$ cat src/rtl/id_ex_stage_reg.sv
// id_ex_stage_reg: ID/EX pipeline register with write-back bypass, stall and flush
// Optional ID_EX_PERF_CNT_EN adds bubble_cnt/stall_cnt performance counters.
module id_ex_stage_reg #(
  parameter int XLEN   = 32,
  parameter int REG_AW = 5,
  parameter int CTRL_W = 10
) (
  input  logic              clk,
  input  logic              rst,
  input  logic              stall_e,
  input  logic              flush_e,
  input  logic              valid_d,
  input  logic [XLEN-1:0]   pc_d,
  input  logic [XLEN-1:0]   pc_plus4_d,
  input  logic [XLEN-1:0]   rd1_d,
  input  logic [XLEN-1:0]   rd2_d,
  input  logic [XLEN-1:0]   imm_d,
  input  logic [REG_AW-1:0] rs1_d,
  input  logic [REG_AW-1:0] rs2_d,
  input  logic [REG_AW-1:0] rd_d,
  input  logic [CTRL_W-1:0] ctrl_d,
  input  logic              wb_we,
  input  logic [REG_AW-1:0] wb_rd,
  input  logic [XLEN-1:0]   wb_data,
  output logic              valid_e,
  output logic [XLEN-1:0]   pc_e,
  output logic [XLEN-1:0]   pc_plus4_e,
  output logic [XLEN-1:0]   rd1_e,
  output logic [XLEN-1:0]   rd2_e,
  output logic [XLEN-1:0]   imm_e,
  output logic [REG_AW-1:0] rs1_e,
  output logic [REG_AW-1:0] rs2_e,
  output logic [REG_AW-1:0] rd_e,
  output logic [CTRL_W-1:0] ctrl_e
`ifdef ID_EX_PERF_CNT_EN
  ,
  output logic [31:0]       bubble_cnt,
  output logic [31:0]       stall_cnt
`endif
);
  logic [XLEN-1:0] rd1_fwd, rd2_fwd;
  logic            load, valid_n;
  always_comb begin
    rd1_fwd = (wb_we && wb_rd != '0 && wb_rd == rs1_d) ? wb_data : rd1_d;
    rd2_fwd = (wb_we && wb_rd != '0 && wb_rd == rs2_d) ? wb_data : rd2_d;
    load    = flush_e || !stall_e;
    valid_n = valid_d && !flush_e;
  end
  // Flush still loads data fields; only valid, ctrl and rd are forced to a bubble.
  always_ff @(posedge clk or posedge rst) begin
    if (rst) begin
      valid_e    <= 1'b0;
      pc_e       <= '0;
      pc_plus4_e <= '0;
      rd1_e      <= '0;
      rd2_e      <= '0;
      imm_e      <= '0;
      rs1_e      <= '0;
      rs2_e      <= '0;
      rd_e       <= '0;
      ctrl_e     <= '0;
    end else if (load) begin
      valid_e    <= valid_n;
      pc_e       <= pc_d;
      pc_plus4_e <= pc_plus4_d;
      rd1_e      <= rd1_fwd;
      rd2_e      <= rd2_fwd;
      imm_e      <= imm_d;
      rs1_e      <= rs1_d;
      rs2_e      <= rs2_d;
      rd_e       <= flush_e ? '0 : rd_d;
      ctrl_e     <= valid_n ? ctrl_d : '0;
    end
  end
`ifdef ID_EX_PERF_CNT_EN
  always_ff @(posedge clk or posedge rst) begin
    if (rst) begin
      bubble_cnt <= '0;
      stall_cnt  <= '0;
    end else begin
      if (load && !valid_n) bubble_cnt <= bubble_cnt + 32'd1;
      if (stall_e && !flush_e) stall_cnt <= stall_cnt + 32'd1;
    end
  end
`endif
endmodule
$ cat config.mk
export PLATFORM = asap7
export DESIGN_NAME = id_ex_stage_reg
export DESIGN_NICKNAME = d
export VERILOG_FILES = /design/src/rtl/id_ex_stage_reg.sv
export SDC_FILE = /design/constraint.sdc
export NUM_CORES = 1
export LEC_CHECK = 0
export BUFFER_PORTS_ARGS = -buffer_cell BUFx4_ASAP7_75t_R
export CAP_MARGIN = 15
export CORE_MARGIN = 1.2
export CORE_UTILIZATION = 50
export CORNER = WC
export DETAILED_ROUTE_END_ITERATION = 12
export GPL_ROUTABILITY_DRIVEN = 0
export GPL_TIMING_DRIVEN = 0
export HOLD_SLACK_MARGIN = 6.0
export PLACE_DENSITY = 0.93
export SYNTH_ARGS = -nofsm -noshare
export SYNTH_HDL_FRONTEND = slang
export SYNTH_SLANG_ARGS = --single-unit
$ cat constraint.sdc
# times in ps, capacitances in fF
create_clock -name clk -period 1534 [get_ports clk]
set_clock_uncertainty 5 [all_clocks]
set_input_delay 153.4 -clock clk [delete_from_list [all_inputs] [get_ports clk]]
set_output_delay 153.4 -clock clk [all_outputs]
set_load 5 [all_outputs]
==> results of run 1 <==
## area by class of cell
cell class / count / area, um^2
sequential: 186 / 70.51
fill: 1206 / 68.03
multi-input combinational: 451 / 47.41
timing repair buffer: 418 / 43.75
buffer: 94 / 8.427
inverter: 189 / 8.325
tie: 186 / 8.136
clock buffer: 18 / 3.543
tap: 120 / 3.499
clock inverter: 14 / 3.426
## how the worst max path moves through the flow
stage / startpoint / end / slack (ps) / cells after the start
2_1_floorplan: rst / ctrl_e[0] / 479 / 1
3_3_place_gp: rst / imm_e[23] / 203 / 2
3_5_place_dp: wb_rd[4] / rd2_e[4] / 1023 / 7
4_1_cts: pc_plus4_e[15] / pc_plus4_e[15] / 1076 / 2
5_1_grt: imm_e[30] / imm_e[30] / 1065 / 2
6_report: pc_plus4_e[4] / pc_plus4_e[4] / 1076 / 2
## power by group through the flow
stage / Combinational, mW / Sequential (mW) / Clock, mW
final: 0.0923 / 0.102 / 0.0956
after global routing: 0.0957 / 0.102 / 0.0991
after CTS: 0.0921 / 0.102 / 0.0959
after detailed placement: 0.0918 / 0.104 / 0
after global placement: 0.0896 / 0.105 / 0
after floorplan: 0.0543 / 0.104 / 0
## critical path: stages, from the launching register on
cell and delay (ps):
DFFASRHQNx1 92, INVx1 29, BUFx4 50
## cells by family after synthesis
family	Yosys count
AO/OA/AOI/OAI	187
XOR/XNOR	10
buffers and inverters	283
flip-flops	186
other	1
AND/OR/NAND/NOR	254
## sequential cells by signal, summed over array words and instances, names as in the netlist
signal / count
pc_plus4_e: 32
ctrl_e: 10
rs1_e: 5
valid_e: 1
imm_e: 32
pc_e: 32
rd1_e: 32
rd_e: 5
rd2_e: 32
rs2_e: 5
## synthesized netlist by cell type (4+ instances only)
master	instances
INVx1	188
DFFASRHQNx1	186
AO21x1	112
AND3x1	107
BUFx2	78
AND2x2	77
AND5x1	64
AO221x2	60
AO32x1	10
XNOR2x2	10
BUFx6f	6
BUFx12f	5
AO221x1	4
BUFx5	4
## per-layer routing
metal / vias to the layer above / share of wire [%] / track usage [%]
M7: - / 0 / 0
M6: 2 / 0.024 / 0.05144
M5: 6 / 9.2 / 7.804
M4: 319 / 17 / 7.399
M3: 1320 / 45 / 26.02
M2: 6228 / 29 / 28.54
M1: 4186 / - / -
## placed cells by master, fill, tap and decap left out, drive strengths merged, types with 2 or more instances in the layout
cell type and n:
DFFASRHQN 186, AO221 64, AO32 10, AND2 77
AND5 64, CKINVDC 8, INV 195, NAND3 2
AO21 112, TIEHI 186, XNOR2 10, AND3 109
BUF 530
## per-stage QoR
stage | instances | setup slack [ps] | instance area [um^2] | hold slack (ps) | util (%)
after global placement | 1639 | 203.5 | 188.4 | 97.63 | 71.08
after global routing | 1676 | 1065 | 197.0 | 39.53 | 74.33
after CTS | 1676 | 1076 | 197.0 | 45.26 | 74.33
after detailed placement | 1644 | 1023 | 190.1 | 97.42 | 71.71
after floorplan | 1106 | 479.5 | 142.8 | 129.4 | -
final | 1676 | 1076 | 197.0 | 46.05 | 74.33
==> impl_metrics.ini, run 1 <==
[setup_path]
worstRegToRegCells = 4
cp.required_ps = 1376
crit_path_start_kind = flip-flop
path_max_fanout = 2
regToRegSetupSlack_ps = 1305
reg2reg_to = rd_e[0]
cp.arrival_ps = 300
end_kind = primary output
crit_type = flip-flop to primary output
rr_startpoint = rd_e[0]

[synth]
synth_seq_cells = 186
synthTopCellsByArea = DFFASRHQNx1, AO21x1, AO221x2
yosys.area_share.simple_pct = 18.22
syn-cell-area_um2 = 134.7
synth_cell_types = 22
synth_top_area_share_pct = 52.35
postSynthCellCount = 921
yosys.area_share.xor_xnor_pct = 1.191
synth_compound_area_share_pct = 15.80
yosysWarnings = 1
avgSynthCellArea_um2 = 0.1462
yosysTopAreaCell = DFFASRHQNx1
synthAdderAreaFrac_pct = 0
yosysSeqAreaShare_pct = 52.35
synthArstFlopShare_pct = 100.0
synth_comb_area_leader = simple AND/OR/NAND/NOR gates
ys.flop_type = DFFASRHQNx1

[cts]
clock-sinks = 186
clk_latency_ps = 126
cts_resized = 0
cts_tree = done
cts_buffers = 17
cts_setup_buffers = 0
cts.hold.buffers_added = 0
clk_path_buf_depth = 2
clk_pin_slew_ps = 33
cts-root-buf = BUFx4
htree_levels = 4

[sta]
worst_slew_pin_slew_ps = 96.60
setup_tns_ps = 0
fmax_ghz = 2.183
relSlewSlack_pct = 69.81
finalCritPeriodShare_pct = 29.87
period_needed_ps = 458.2
rsz0062_at_grt = no
finalSetupViolations = 0
drv_slew = 0
finalHoldViolCount = 0

[detailed_routing]
ant_nets = 0
via_count = 12060
vias_per_cell = 7.196
wl_um = 4201
m3_length_um = 1887
post_drt_wl_per_cell_um = 2.507
drt_pass1_iterations = 5
wl_m4_um = 724
drt-m2-wl_um = 1201
drc_errors = 0
drtIter0Drc = 293

[power]
finalPower_mw = 0.2898
seqPwrFrac_pct = 35.1
power_leakage_nw = 2075
combPwrFrac_pct = 31.9
power_density_nw_per_um2 = 1471
intPower_mw = 0.1860
p_switching_mw = 0.1017
pwr-share-clk_pct = 33.0
peakVddDrop_uv = 796.1
p_sw_share_pct = 35.08

[die]
rows = 60
start_util_pct = 50.81
ios = 414
fp.dieH_um = 18.81
core_um2 = 265.1
die_w_um = 18.81
die_area_um2 = 353.9

[grt]
globalRouteOverflowTotal = 0
grt_pass1_vias = 11270
grtUsageTotal_pct = 14.01
grt_pass1_wl_um = 6340
grt_max_degree = 42

[hold_path]
hp-class = primary input to asynchronous set/reset pin

[layout]
final_nets = 1771
syn_to_final_growth_pct = 46.30
n_antenna_cell = 0
drive_gt1_share_pct = 44.86

[placement]
dp_hpwl_um = 3381
io_buffer_count = 413

[run_status]
status = complete, no violations

[flow_run]
maxCapViolCount = 0
No activity file was read; power rests on OpenSTA's default activity.
==> run 2: changes to the inputs <==
==> constraint.sdc (replaced) <==
# times in ps, capacitances in fF
create_clock -name clk -period 480 [get_ports clk]
set_clock_uncertainty 5 [all_clocks]
set_input_delay 48 -clock clk [delete_from_list [all_inputs] [get_ports clk]]
set_output_delay 48 -clock clk [all_outputs]
set_load 5 [all_outputs]
==> impl_metrics.ini, run 2 (same netlist as run 1, synthesis figures left out) <==
[setup_path]
crit_family = flip-flops
cp.arrival_ps = 325
crit_type = flip-flop to primary output
regToRegSetupSlack_ps = 213
crit_chain = INVx1 > BUFx4
critPathMaxStageDelay_ps = 107
cp_slowest_cell = DFFASRHQNx1
end_kind = primary output
worst-path-buf-inv = 2
cp.required_ps = 427
path_max_fanout = 2
crit_path_start_kind = flip-flop

[detailed_routing]
via_count = 15610
drtIter0Drc = 533
vias_per_cell = 7.410
post_drt_wl_per_cell_um = 2.832
wl_um = 5967
drt_pass1_iterations = 4
ant_nets = 0
drc_errors = 0

[die]
start_util_pct = 50.81
ios = 414
die_w_um = 18.81
core_um2 = 265.1
rows = 60
fp.dieH_um = 18.81
die_area_um2 = 353.9

[sta]
finalCritPeriodShare_pct = 78.77
fmax_ghz = 2.645
finalSetupViolations = 0
finalHoldViolCount = 0
relSlewSlack_pct = 51.99
rsz0062_at_grt = no
drv_slew = 0
worst_slew_pin_slew_ps = 153.6
period_needed_ps = 378.1
setup_tns_ps = 0

[hold_path]
hp-class = primary input to flip-flop

[power]
p_sw_share_pct = 36.36
combPwrFrac_pct = 35.9
pwr-share-clk_pct = 31.4
power_leakage_nw = 2476
seqPwrFrac_pct = 32.7
power_density_nw_per_um2 = 4389
peakVddDrop_uv = 2681
intPower_mw = 0.6348
p_switching_mw = 0.3641

[layout]
final_common_cell = BUFx2
drive_gt1_share_pct = 56.82
syn_to_final_growth_pct = 69.42
final_cell_mix = BUFx2, BUFx4, INVx1
n_antenna_cell = 0
final_nets = 2202
final_cells = 2107

[placement]
io_buffer_count = 413
dp.cells = 1641
dp_hpwl_um = 3268

[cts]
clk_pin_slew_ps = 33
cts_resized = 0
htree_levels = 4
cts_tree = done
cts_buffers = 17
cts-root-buf = BUFx4
clock-sinks = 186
clk_latency_ps = 130
clk_path_buf_depth = 2

[grt]
grt_pass1_wl_um = 7904
grt_max_degree = 72
globalRouteOverflowTotal = 0
grtUsageTotal_pct = 17.67
grt_pass1_vias = 13600

[flow_run]
maxCapViolCount = 0

[run_status]
status = complete, no violations
[run 2: through the flow]
stage / total power [mW] / hold WS [ps] / area, um^2 / setup slack (ps) / utilization (%)
2_1_floorplan: 0.5026 / 53.59 / 142.8 / 144.6 / -
3_3_place_gp: 0.6146 / 91.09 / 188.4 / 12.13 / 71.09
3_5_place_dp: 0.6190 / 91.38 / 189.4 / 73.17 / 71.45
4_1_cts: 0.9610 / -8.318 / 220.9 / 127.8 / 83.36
5_1_grt: 1.018 / 6.215 / 228.2 / 97.08 / 86.08
6_report: 1.001 / 10.38 / 228.2 / 101.9 / 86.08
[run 2: area by class of cell]
class                      count  area [um^2]
buffer                        94        8.427
fill                         824        36.90
clock inverter                14        3.558
multi-input combinational    451        47.41
tie                          186        8.136
clock buffer                  18        3.572
sequential                   186        70.51
timing repair buffer         849        74.66
inverter                     189        8.384
tap                          120        3.499
[run 2: worst register-to-register path: cells and delay by family, from the launching register on]
kind            cells  stage delay (ps)
flops               1              102
compound gates      1               29
simple gates        1               44
buf+inv             2               63
[run 2: path summary, 6_finish.rpt]
check	startpoint	endpoint	cells after the start
setup / recovery	imm_e[10]	imm_e[10]	2
hold / removal	rs1_d[4]	rs1_e[4]	4
setup reg to reg	pc_e[31]	pc_e[31]	4
hold reg to reg	valid_e	valid_e	2
max in group asynchronous	rst	imm_e[4]	5
min in group asynchronous	rst	pc_e[9]	4
[run 2: power groups by stage]
stage	Clock (mW)	Combinational (mW)	Sequential [mW]
after floorplan	0	0.172	0.331
after global placement	0	0.283	0.332
after detailed placement	0	0.288	0.331
after CTS	0.306	0.330	0.325
after global routing	0.322	0.368	0.328
final	0.314	0.360	0.327
[run 2: repair_timing]
item                      4_1_cts  5_1_grt
setup buffers                   0        0
hold buffers                  335       99
hold endpoints to repair      254       82
[run 2: metal layers]
layer,wire [um],vias up,GRT usage [%]
M2,1434,7877,34.64
M5,556,8,8.606
M1,-,5048,-
M3,2926,2198,36.32
M7,10,-,0.1736
M4,1037,478,7.292
M6,2,4,0
==> run 3: changes to the inputs <==
==> constraint.sdc (replaced) <==
# times in ps, capacitances in fF
create_clock -name clk -period 350 [get_ports clk]
set_clock_uncertainty 5 [all_clocks]
set_input_delay 35 -clock clk [delete_from_list [all_inputs] [get_ports clk]]
set_output_delay 35 -clock clk [all_outputs]
set_load 5 [all_outputs]
==> impl_metrics.ini, run 3 (same netlist as run 1, synthesis figures left out) <==
[run_status]
status = finished, violations left
violations = setup timing

[grt]
m2_usage_pct = 35.58
globalRouteOverflowTotal = 0
grt_max_degree = 60
grt_pass1_wl_um = 8116
top_usage_layer = M3
grtUsageTotal_pct = 18.33
m4_usage_pct = 7.475
grt_pass1_vias = 13540
m3_usage_pct = 37.69

[setup_path]
cp.arrival_ps = 321
crit_type = flip-flop to primary output
crit_family = flip-flops
worst-path-buf-inv = 2
cp_slowest_cell = DFFASRHQNx1
path_max_fanout = 2
end_kind = primary output
crit_chain = INVx1 > BUFx4
critPathMaxStageDelay_ps = 104
cp.required_ps = 310
crit_path_start_kind = flip-flop

[cts]
cts_tree = done
cts_buffers = 17
htree_levels = 4
cts-root-buf = BUFx4
clk_pin_slew_ps = 34
clk_path_buf_depth = 2
clk_latency_ps = 129
clock-sinks = 186

[sta]
fmax_ghz = 2.773
rsz0062_at_grt = yes
finalHoldViolCount = 0
relSlewSlack_pct = 54.89
drv_slew = 0
period_needed_ps = 360.6
finalCritPeriodShare_pct = 103.0
finalSetupViolations = 10
fin_ws_ps = -10.61
worst_slew_pin_slew_ps = 144.4

[detailed_routing]
drtIter0Drc = 643
via_count = 17180
drc_errors = 0
vias_per_cell = 7.575
drt_pass1_iterations = 6
wl_um = 6841
post_drt_wl_per_cell_um = 3.016
ant_nets = 0

[die]
die_area_um2 = 353.9
ios = 414
start_util_pct = 50.81
core_um2 = 265.1
die_w_um = 18.81
rows = 60
fp.dieH_um = 18.81

[layout]
final_cells = 2268
design_area_um2 = 241.0
drive_gt1_share_pct = 60.57
n_antenna_cell = 0
syn_to_final_growth_pct = 78.94
fillers = 661
final_cell_mix = BUFx2, BUFx4, DFFASRHQNx1, TIEHIx1, INVx1
final_common_cell = BUFx2
final_nets = 2363

[placement]
dp_hpwl_um = 3268
dp.cells = 1641
placed_area_um2 = 189.4
io_buffer_count = 413

[flow_run]
maxCapViolCount = 0

[power]
combPwrFrac_pct = 37.9
intPower_mw = 0.8965
pwr-share-clk_pct = 30.5
p_sw_share_pct = 36.85
power_density_nw_per_um2 = 5908
seqPwrFrac_pct = 31.6
finalPower_mw = 1.424
p_switching_mw = 0.5247
power_leakage_nw = 2662
peakVddDrop_uv = 3629

[hold_path]
hp-class = primary input to flip-flop
-- run 3: cell count changes in the layout (fill, tap and decap cells not counted) --
| cell | change |
|---|---|
| BUFx2 | +160 |
| BUFx4f | +42 |
| BUFx4 | -47 |
| INVx1 | -11 |
| INVx2 | +11 |
| BUFx6f | +5 |
| BUFx8 | +1 |
-- run 3: worst paths after layout --
check                      cells past startpoint        endpoint  slack, ps      startpoint
hold / removal                                 4         rd_e[3]         10         stall_e
min in group asynchronous                      6       imm_e[27]         36             rst
setup / recovery                               2        imm_e[9]        -11        imm_e[9]
hold reg to reg                                2         valid_e         97         valid_e
max in group asynchronous                      7   pc_plus4_e[0]        175             rst
setup reg to reg                               6  pc_plus4_e[17]         41  pc_plus4_e[17]
-- run 3: tightest hold or removal path, stage by stage --
cell	delay, ps
BUFx4	36
INVx1	30
AO21x1	37
AND2x2	28
-- run 3: metal layers --
metal	up-vias	wire (um)
M7	-	8
M6	4	17
M5	22	643
M4	617	1232
M3	2782	3383
M2	8384	1556
M1	5370	-
-- run 3: stage by stage --
step           util [%]  worst slack (ps)  hold slack, ps  setup TNS (ps)
2_1_floorplan         -             27.64           40.59               0
3_3_place_gp      71.09            -104.9           78.09          -22112
3_5_place_dp      71.45            -43.83           78.38           -5006
4_1_cts           83.42             10.81          -33.70               0
5_1_grt           90.92            -11.57           4.619          -173.8
6_report          90.92            -10.61           9.516          -31.48
-- run 3: layout make-up --
type	instances	area [um^2]	area share (%)
clock buffer	18	3.572	1.482
inverter	189	8.544	3.545
multi-input combinational	451	47.41	19.67
timing repair buffer	1010	87.33	36.24
clock inverter	14	3.558	1.476
tap	120	3.499	1.452
sequential	186	70.51	29.26
tie	186	8.136	3.376
buffer	94	8.427	3.497
-- run 3: power groups by stage --
stage	Combinational, mW	Clock, mW	Sequential (mW)
final	0.540	0.434	0.450
after global routing	0.548	0.442	0.451
after CTS	0.454	0.420	0.445
after detailed placement	0.394	0	0.454
after global placement	0.388	0	0.455
after floorplan	0.236	0	0.453
-- run 3: repair_timing --
item,4_1_cts,5_1_grt
setup buffers,0,51
setup endpoints to repair,0,61
hold endpoints to repair,254,78
hold buffers,336,208
